--- src/rtl/brushless_comm_ctrl.sv ---
// brushless_comm_ctrl
//   Six-step commutation controller for a brushless motor. The hall sensor
//   inputs are synchronized and then sampled once per PWM period. A four-state
//   FSM (IDLE/RUN/BRAKE/FAULT) chooses the coil drive selects and the duty
//   command.
//
//   Ports:
//     clk                       rising-edge clock
//     rst                       synchronous, active-high reset
//     go                        run enable
//     brake                     regenerative brake request
//     hallGrn/hallYlw/hallBlu   asynchronous hall sensor inputs
//     PWM_synch                 one-cycle pulse per PWM period
//     drv_mag[11:0]             requested drive magnitude (duty target = [11:1])
//     selGrn/selYlw/selBlu      coil select: 00 hi-Z, 01 rev, 10 fwd, 11 brake
//     duty[10:0]                duty command
//     hall_fault                high while in FAULT
//     comm_cnt[15:0]            saturating commutation count, cleared in IDLE
//
//   Build option: define DUTY_SLEW_EN to limit each RUN duty change to
//   SLEW_STEP per PWM period. Without it, the target is loaded directly.
module brushless_comm_ctrl #(
    parameter logic [10:0] BRAKE_DUTY = 11'h600,
    parameter logic [10:0] SLEW_STEP  = 11'd8
) (
    input  logic        clk,
    input  logic        rst,
    input  logic        go,
    input  logic        brake,
    input  logic        hallGrn,
    input  logic        hallYlw,
    input  logic        hallBlu,
    input  logic        PWM_synch,
    input  logic [11:0] drv_mag,
    output logic [1:0]  selGrn,
    output logic [1:0]  selYlw,
    output logic [1:0]  selBlu,
    output logic [10:0] duty,
    output logic        hall_fault,
    output logic [15:0] comm_cnt
);

    typedef enum logic [1:0] {IDLE, RUN, BRAKE, FAULT} state_t;

    // An all-ones step limit makes the slew limiter load the target directly.
`ifdef DUTY_SLEW_EN
    localparam logic [10:0] STEP_LIM = SLEW_STEP;
`else
    localparam logic [10:0] STEP_LIM = SLEW_STEP | 11'h7FF;
`endif

    state_t      state, state_nxt;
    logic [2:0]  hall_s1, hall_s2, hall_q, hall_q_nxt;
    logic [10:0] duty_nxt, target;
    logic [5:0]  sel_nxt;
    logic        h_valid;
    logic        unused_drv_lsb;

    assign unused_drv_lsb = drv_mag[0];
    assign target         = drv_mag[11:1];
    assign h_valid        = (hall_s2 != 3'b000) && (hall_s2 != 3'b111);
    assign hall_q_nxt     = PWM_synch ? hall_s2 : hall_q;
    assign hall_fault     = (state == FAULT);

    function automatic logic [5:0] sel_map(input logic [2:0] h);
        case (h)
            3'b101:  sel_map = 6'b10_01_00;
            3'b100:  sel_map = 6'b10_00_01;
            3'b110:  sel_map = 6'b00_10_01;
            3'b010:  sel_map = 6'b01_10_00;
            3'b011:  sel_map = 6'b01_00_10;
            3'b001:  sel_map = 6'b00_01_10;
            default: sel_map = 6'b00_00_00;
        endcase
    endfunction

    function automatic logic [10:0] slew(input logic [10:0] cur, input logic [10:0] tgt);
        if (tgt > cur)
            slew = ((tgt - cur) > STEP_LIM) ? cur + STEP_LIM : tgt;
        else
            slew = ((cur - tgt) > STEP_LIM) ? cur - STEP_LIM : tgt;
    endfunction

    always_comb begin
        state_nxt = state;
        case (state)
            IDLE:  if (go && PWM_synch) state_nxt = h_valid ? RUN : FAULT;
            RUN: begin
                if (!go)
                    state_nxt = IDLE;
                else if (PWM_synch) begin
                    if (!h_valid)   state_nxt = FAULT;
                    else if (brake) state_nxt = BRAKE;
                end
            end
            BRAKE: begin
                if (!go)
                    state_nxt = IDLE;
                else if (PWM_synch && !brake)
                    state_nxt = h_valid ? RUN : FAULT;
            end
            FAULT: if (!go) state_nxt = IDLE;
            default: state_nxt = IDLE;
        endcase
    end

    // Outputs are computed from the next state so that they register
    // together with the state change.
    always_comb begin
        sel_nxt  = 6'b00_00_00;
        duty_nxt = duty;
        case (state_nxt)
            RUN: begin
                sel_nxt = sel_map(hall_q_nxt);
                if (PWM_synch) duty_nxt = slew(duty, target);
            end
            BRAKE: begin
                sel_nxt  = 6'b11_11_11;
                duty_nxt = BRAKE_DUTY;
            end
            default: duty_nxt = '0;
        endcase
    end

    always_ff @(posedge clk) begin
        if (rst) begin
            state    <= IDLE;
            hall_s1  <= '0;
            hall_s2  <= '0;
            hall_q   <= '0;
            selGrn   <= '0;
            selYlw   <= '0;
            selBlu   <= '0;
            duty     <= '0;
            comm_cnt <= '0;
        end else begin
            state   <= state_nxt;
            hall_s1 <= {hallGrn, hallYlw, hallBlu};
            hall_s2 <= hall_s1;
            hall_q  <= hall_q_nxt;
            {selGrn, selYlw, selBlu} <= sel_nxt;
            duty    <= duty_nxt;
            // hall_q is always a valid pattern while in RUN, so comparing
            // against it compares against the previous valid capture.
            if (state_nxt == IDLE)
                comm_cnt <= '0;
            else if (state == RUN && PWM_synch && h_valid &&
                     hall_s2 != hall_q && comm_cnt != 16'hFFFF)
                comm_cnt <= comm_cnt + 16'd1;
        end
    end

endmodule

--- config.mk ---
export PLATFORM = ihp-sg13g2
export DESIGN_NAME = brushless_comm_ctrl
export DESIGN_NICKNAME = d
export VERILOG_FILES = /design/src/rtl/brushless_comm_ctrl.sv
export SDC_FILE = /design/constraint.sdc
export NUM_CORES = 1
export LEC_CHECK = 0
export BUFFER_PORTS_ARGS = -buffer_cell sg13g2_buf_2
export CAP_MARGIN = 25
export CORE_UTILIZATION = 54
export DETAILED_ROUTE_END_ITERATION = 10
export PLACE_DENSITY = 0.81
export SETUP_SLACK_MARGIN = 0.3
export SKIP_LAST_GASP = 1
export SLEW_MARGIN = 10
export SYNTH_ARGS = -nofsm -noshare
export SYNTH_HDL_FRONTEND = slang
export SYNTH_SLANG_ARGS = --single-unit
--- constraint.sdc ---
create_clock -name clk -period 2.15 [get_ports clk]
set_input_delay 0.1075 -clock clk [delete_from_list [all_inputs] [get_ports clk]]
set_output_delay 0.1075 -clock clk [all_outputs]
set_load 0.005 [all_outputs]
==> impl_metrics.env, run 1 <==
export IMPL_cpPeakStageDelay_ns=0.33
export IMPL_synth_cell_type_count=32
export IMPL_path_buf_inv=2
export IMPL_fin_crit_ns=1.47
export IMPL_nFillCells=375
export IMPL_r2r_start="hall_s2[1]"
export IMPL_drt_wl_total_um=7040
export IMPL_coreArea_um2=7110
export IMPL_cts_buffers=9
export IMPL_dr_wl_metal4_um=213
export IMPL_numPortBuffers=52
export IMPL_hold_path_startpoint="rst"
export IMPL_synth_area_leaders="dfrbpq_1, nor2_1, a21oi_1"
export IMPL_cp_required_ns=2.25
export IMPL_antenna_left=0
export IMPL_dp_hpwl_um=5570
export IMPL_syn_avg_cell_area_um2=17.0
export IMPL_cap_violations=0
export IMPL_fin_nets=357
export IMPL_skew_ns=0.00602
export IMPL_start_kind="flip-flop"
export IMPL_path_clk_slew_ns=0.05
export IMPL_syn2layout_area_growth_pct=21.3
export IMPL_drt_initial_drc_count=132
export IMPL_dr_wl_metal3_um=3040
export IMPL_start_util_pct=56.4
export IMPL_maxSlewHeadroom_pct=86.0
export IMPL_syn_instance_count=235
export IMPL_drive_above_1_share_pct=18.9
export IMPL_cp_depth=7
export IMPL_wl_per_cell_um=20.8
export IMPL_fp_row_count=22
export IMPL_remaining_drc_errors=0
export IMPL_cts_sinks=44
export IMPL_hold_viol_final=0
export IMPL_powerDensity_nw_per_um2=321
export IMPL_setup_viol=0
export IMPL_grt_setup_unrepaired="no"
export IMPL_min_delay_path_class="in2reg"
export IMPL_post_cts_resized=0
export IMPL_ios=54
export IMPL_cpMostUsedCell="buf_1"
export IMPL_vias_per_cell=5.36
export IMPL_mostFrequentLayoutCells="buf_2, dfrbpq_1, tiehi"
export IMPL_ir_worst_vdd_mv=2.43
export IMPL_crit_type="reg2reg"
export IMPL_grtUsageTotal_pct=7.02
export IMPL_antenna_found_initial=0
export IMPL_critical_path_arrival_ns=1.58
export IMPL_grt_pass1_vias=1882
export IMPL_cpMaxStageDelayCell="a221oi_1"
export IMPL_drv_fanout=0
export IMPL_diodes=0
export IMPL_vias=1816
export IMPL_fp_dieW_um=121
export IMPL_dieArea_um2=14700
export IMPL_grt_ovfl_total=0
export IMPL_yosys_warnings=1
export IMPL_slew_viol_final=0
export IMPL_synth_top_cell_area_share_pct=53.8
export IMPL_cts_tree="done"
export IMPL_clk_latency_ns=0.23
export IMPL_status="finished, final reports clean"
export IMPL_netlist_area_um2=4000
export IMPL_crit_start="hall_s2[1]"
export IMPL_cp_top_family="simple AND/OR/NAND/NOR gates"
export IMPL_synth_top_area_cell="dfrbpq_1"
export IMPL_grt_max_degree=9
export IMPL_ys_seq_area_share_pct=53.8
export IMPL_min_path_cells=2
export IMPL_cp_max_fo=6
export IMPL_final_common_cell="buf_2"
export IMPL_ctsHtreeMaxLevel=3
export IMPL_worst_r2r_cell_count=7
export IMPL_root_buffer="buf_4"
export IMPL_finalSetupTns_ns=0
export IMPL_path_cells="or3_2 -> nand3b_1 -> a221oi_1 -> nand2b_2 -> buf_1 -> buf_1 -> nor2_1"
export IMPL_endpoint_kind="flip-flop"
export IMPL_clock_path_buffers=2
export IMPL_p_leak_nw=158
export IMPL_final_period_utilization_pct=68.5
export IMPL_tightest_slew_ns=0.350
export IMPL_fin_util_pct=68.4
export IMPL_firstDrtPassIters=4
export IMPL_die_h_um=121
export IMPL_gp_congestion=0.494
export IMPL_grt_pass1_wl_um=11400
export IMPL_num_tap_cells=0
export IMPL_cts_hold_buf=0
export IMPL_max_freq_mhz=679
export IMPL_drt_metal2_wl_um=3790
export IMPL_cts_setup_buffers=0
export IMPL_synth_seq_cells=44
==> sequential cells by signal, indices dropped and copies added, names as in the netlist <==
signal    count
hall_q        3
hall_s1       3
duty         11
selGrn        2
selYlw        2
comm_cnt     16
selBlu        2
hall_s2       3
state         2
==> kinds of logic after synthesis <==
kind of cell,count (synthesis),synth area share [%]
buffers and inverters,22,4.94
DFF,44,53.8
muxes,4,1.81
AOI/OAI and AO/OA,43,10.5
xor gates and xnor gates,7,2.54
other,1,0.181
and+or+nand+nor,114,26.2
==> path summary, 6_finish.rpt <==
check / end / slack, ns
worst max-delay path: duty[6] / 0.68
worst min-delay path: hall_q[1] / 0.02
worst max register to register: duty[6] / 0.68
worst min register to register: hall_s2[2] / 0.26
==> where the power goes <==
group | total [mW] | switching, mW | internal (mW)
Sequential | 1.13 | 0.00533 | 1.12
Clock | 0.343 | 0.183 | 0.159
Combinational | 0.0868 | 0.0514 | 0.0354
Total | 1.56 | 0.240 | 1.32
==> Yosys cell counts (all sizes together) <==
master	instances
dfrbpq	44
nor2	29
a21oi	23
and2	21
buf	13
o21ai	13
nand4	12
nand3	11
nor2b	10
inv	9
nand2b	8
nand2	6
nor3	5
or3	5
a221oi	4
mux2	4
xnor2	4
xor2	3
a21o	2
and4	2
nand3b	2
a22oi	1
and3	1
nor4	1
or2	1
tiehi	1
==> metrics by stage <==
step / area, um2 / worst slack [ns] / cells / total power [mW] / hold WS [ns]
after floorplan: 4320 / 1.01 / 278 / 1.20 / 0.190
after global placement: 4700 / 0.777 / 326 / 1.23 / 0.248
after detailed placement: 4700 / 0.701 / 326 / 1.23 / 0.250
after CTS: 4860 / 0.685 / 339 / 1.57 / 0.0182
after global routing: 4860 / 0.533 / 339 / 1.61 / 0.00269
final: 4860 / 0.677 / 339 / 1.56 / 0.0200
==> worst reg2reg max path, stage delays in order (launching register included) <==
cell,delay [ns]
dfrbpq_1,0.22
or3_2,0.15
nand3b_1,0.12
a221oi_1,0.33
nand2b_2,0.17
buf_1,0.15
buf_1,0.13
nor2_1,0.08
==> layout make-up <==
cell class	instances	area, um2	share of cell area [%]
clock buffers	9	131	2.69
inverters	9	49.0	1.01
clock inverters	4	21.8	0.448
flip-flops and latches	44	2160	44.4
repair buffers	61	537	11.1
multi-input cells	168	1640	33.8
tie cells	44	319	6.57
==> routing by layer <==
metal	up-vias	GRT usage, %	part of all wire (%)
Metal1	1006	-	-
Metal2	770	18.5	54
Metal3	40	10.5	43
Metal4	0	0	3.0
Metal5	-	0	0
(Power assumes the default switching activity.)
==> run 2, diff against run 1 <==
--- a/config.mk
+++ b/config.mk
@@ -5,6 +5,7 @@
 export SDC_FILE = /design/constraint.sdc
 export NUM_CORES = 1
 export LEC_CHECK = 0
+export ABC_AREA = 1
 export BUFFER_PORTS_ARGS = -buffer_cell sg13g2_buf_2
 export CAP_MARGIN = 25
 export CORE_UTILIZATION = 54
==> constraint.sdc (replaced) <==
create_clock -name clk -period 1.4 [get_ports clk]
set_input_delay 0.07 -clock clk [delete_from_list [all_inputs] [get_ports clk]]
set_output_delay 0.07 -clock clk [all_outputs]
set_load 0.005 [all_outputs]
==> impl_metrics.env, run 2 <==
export IMPL_synth_xor_area_share_pct=5.09
export IMPL_endpoint_kind="flip-flop"
export IMPL_cap_violations=0
export IMPL_final_common_cell="buf_2"
export IMPL_grtUsageTotal_pct=7.87
export IMPL_p_total_mw=2.52
export IMPL_finalSetupTns_ns=-1.16
export IMPL_ir_worst_vdd_mv=7.26
export IMPL_path_clk_slew_ns=0.05
export IMPL_cts_buffers=9
export IMPL_regMostFlops="comm_cnt"
export IMPL_muxShareOfSynthArea_pct=0
export IMPL_grt_ovfl_total=0
export IMPL_synth_flop_cell="dfrbpq_1"
export IMPL_worst_r2r_cell_count=13
export IMPL_syn_instance_count=255
export IMPL_ios=54
export IMPL_slew_viol_final=0
export IMPL_clk_latency_ns=0.23
export IMPL_vias=2142
export IMPL_fin_nets=441
export IMPL_post_route_worst_setup_slack_ns=-0.125
export IMPL_skew_ns=0.00941
export IMPL_grt_pass1_wl_um=12600
export IMPL_synth_comb_area_leader="simple AND/OR/NAND/NOR gates"
export IMPL_synth_top_area_cell="dfrbpq_1"
export IMPL_synth_area_leaders="dfrbpq_1, nand2_1, nand3_1"
export IMPL_ys_seq_area_share_pct=54.0
export IMPL_antenna_found_initial=0
export IMPL_synth_seq_cells=44
export IMPL_p_leak_nw=126
export IMPL_drt_initial_drc_count=127
export IMPL_ctsHtreeMaxLevel=3
export IMPL_grt_setup_unrepaired="yes"
export IMPL_grt_pass1_vias=2059
export IMPL_drive_above_1_share_pct=28.4
export IMPL_max_freq_mhz=656
export IMPL_synth_top_cells_by_count="nand2_1, dfrbpq_1, nand3_1, nor2_1, inv_1"
export IMPL_fin_crit_ns=1.52
export IMPL_firstDrtPassIters=4
export IMPL_setup_viol=14
export IMPL_hold_viol_final=0
export IMPL_nFillCells=289
export IMPL_root_buffer="buf_4"
export IMPL_place_ws_ns=-0.137
export IMPL_layout_cells_non_filler=426
export IMPL_syn_avg_cell_area_um2=15.7
export IMPL_synth_cell_type_count=23
export IMPL_final_area_um2=5690
export IMPL_coreArea_um2=7110
export IMPL_start_util_pct=56.2
export IMPL_numPortBuffers=52
export IMPL_dp_hpwl_um=5760
export IMPL_diodes=0
export IMPL_syn2layout_area_growth_pct=42.5
export IMPL_final_period_utilization_pct=109
export IMPL_dpl_cell_count=378
export IMPL_r2r_start="comm_cnt[1]"
export IMPL_crit_start="comm_cnt[1]"
export IMPL_cp_required_ns=1.51
export IMPL_cp_max_fo=6
export IMPL_die_h_um=121
export IMPL_mostFrequentLayoutCells="buf_2, buf_1, nand2_1"
export IMPL_drt_wl_total_um=8680
export IMPL_whs_ns=0.0274
export IMPL_maxSlewHeadroom_pct=91.6
export IMPL_synth_compound_area_share_pct=7.86
export IMPL_vias_per_cell=5.03
export IMPL_remaining_drc_errors=0
export IMPL_fp_row_count=22
export IMPL_hold_path_startpoint="drv_mag[2]"
export IMPL_placed_cell_area_um2=4990
export IMPL_clock_path_buffers=2
export IMPL_min_path_cells=3
export IMPL_tightest_slew_ns=0.212
export IMPL_crit_type="reg2reg"
export IMPL_grt_max_degree=9
export IMPL_critical_path_arrival_ns=1.64
export IMPL_drv_fanout=0
export IMPL_violations="negative setup slack"
export IMPL_netlist_area_um2=3990
export IMPL_gp_congestion=0.485
export IMPL_cts_tree="done"
export IMPL_wl_per_cell_um=20.4
export IMPL_largestRegisters="comm_cnt (16), duty (11)"
export IMPL_synthSimpleGateAreaFrac_pct=27.1
export IMPL_start_kind="flip-flop"
export IMPL_yosys_warnings=1
export IMPL_dieArea_um2=14600
export IMPL_num_tap_cells=0
export IMPL_antenna_left=0
export IMPL_fp_dieW_um=121
export IMPL_largest_reg_flops=16
export IMPL_yosysMostFrequentCell="nand2_1"
export IMPL_synth_top_cell_area_share_pct=54.0
export IMPL_fin_util_pct=80.1
export IMPL_cts_sinks=44
export IMPL_min_delay_path_class="in2reg"
export IMPL_status="finished, violations left"
export IMPL_powerDensity_nw_per_um2=442
-- run 2: cell types whose count changed after synthesis, sizes merged, moves of 4 or more --
cell,previous run,this run
nand2,6,55
nand2b,8,4
nand3,11,26
inv,9,26
or3,5,0
xnor2,4,14
nand4,12,3
buf,13,9
o21ai,13,7
and2,21,1
mux2,4,0
-- run 2: final timing paths --
kind,slack (ns),to
max,-0.12,comm_cnt[4]
min,0.03,duty[1]
max reg2reg,-0.12,comm_cnt[4]
min reg2reg,0.26,hall_s2[1]
-- run 2: worst max-delay path, stage by stage, from the launching register on --
cell	delay, ns
dfrbpq_2	0.20
nand2_2	0.06
nor3_2	0.09
nand4_1	0.12
buf_2	0.11
nor3_2	0.08
nand4_1	0.15
nor3_2	0.14
nand2_2	0.07
nand2_2	0.06
nand2_2	0.13
buf_8	0.12
nor2_2	0.04
nor2_1	0.04
-- run 2: layout make-up --
cell class / count / area, um2 / share of cell area (%)
Sequential cell: 44 / 2160 / 38.0
Inverter: 26 / 163 / 2.87
Tie cell: 44 / 319 / 5.61
Clock inverter: 4 / 21.8 / 0.383
Clock buffer: 12 / 152 / 2.68
Timing Repair Buffer: 121 / 1150 / 20.3
Multi-Input combinational cell: 175 / 1710 / 30.1
-- run 2: cells by family (layout without fill, tap and decap cells) --
| group | Yosys count | count (layout) |
|---|---|---|
| AO/OA/AOI/OAI | 32 | 32 |
| XOR/XNOR | 14 | 14 |
| flip-flops | 44 | 44 |
| AND/OR/NAND/NOR | 129 | 129 |
| other | 1 | 44 |
| buffers and inverters | 35 | 163 |
-- run 2: report_power, final --
| group | switching, mW | internal, mW |
|---|---|---|
| sequential | 0.0119 | 1.74 |
| combinational | 0.110 | 0.0945 |
| clock | 0.292 | 0.269 |
-- run 2: layer usage --
layer   vias up  wire (um)  track usage [%]
Metal1     1145          -                -
Metal5        -          0                0
Metal4        0        356                0
Metal3       50       3140             10.8
Metal2      947       5190             22.0
-- run 2: timing repair --
item	in CTS	in global routing
pin swaps	5	8
hold buffers	7	5
endpoints found under the setup margin	33	33
resized for setup	20	23
hold endpoints to repair	8	5
setup buffers	10	10
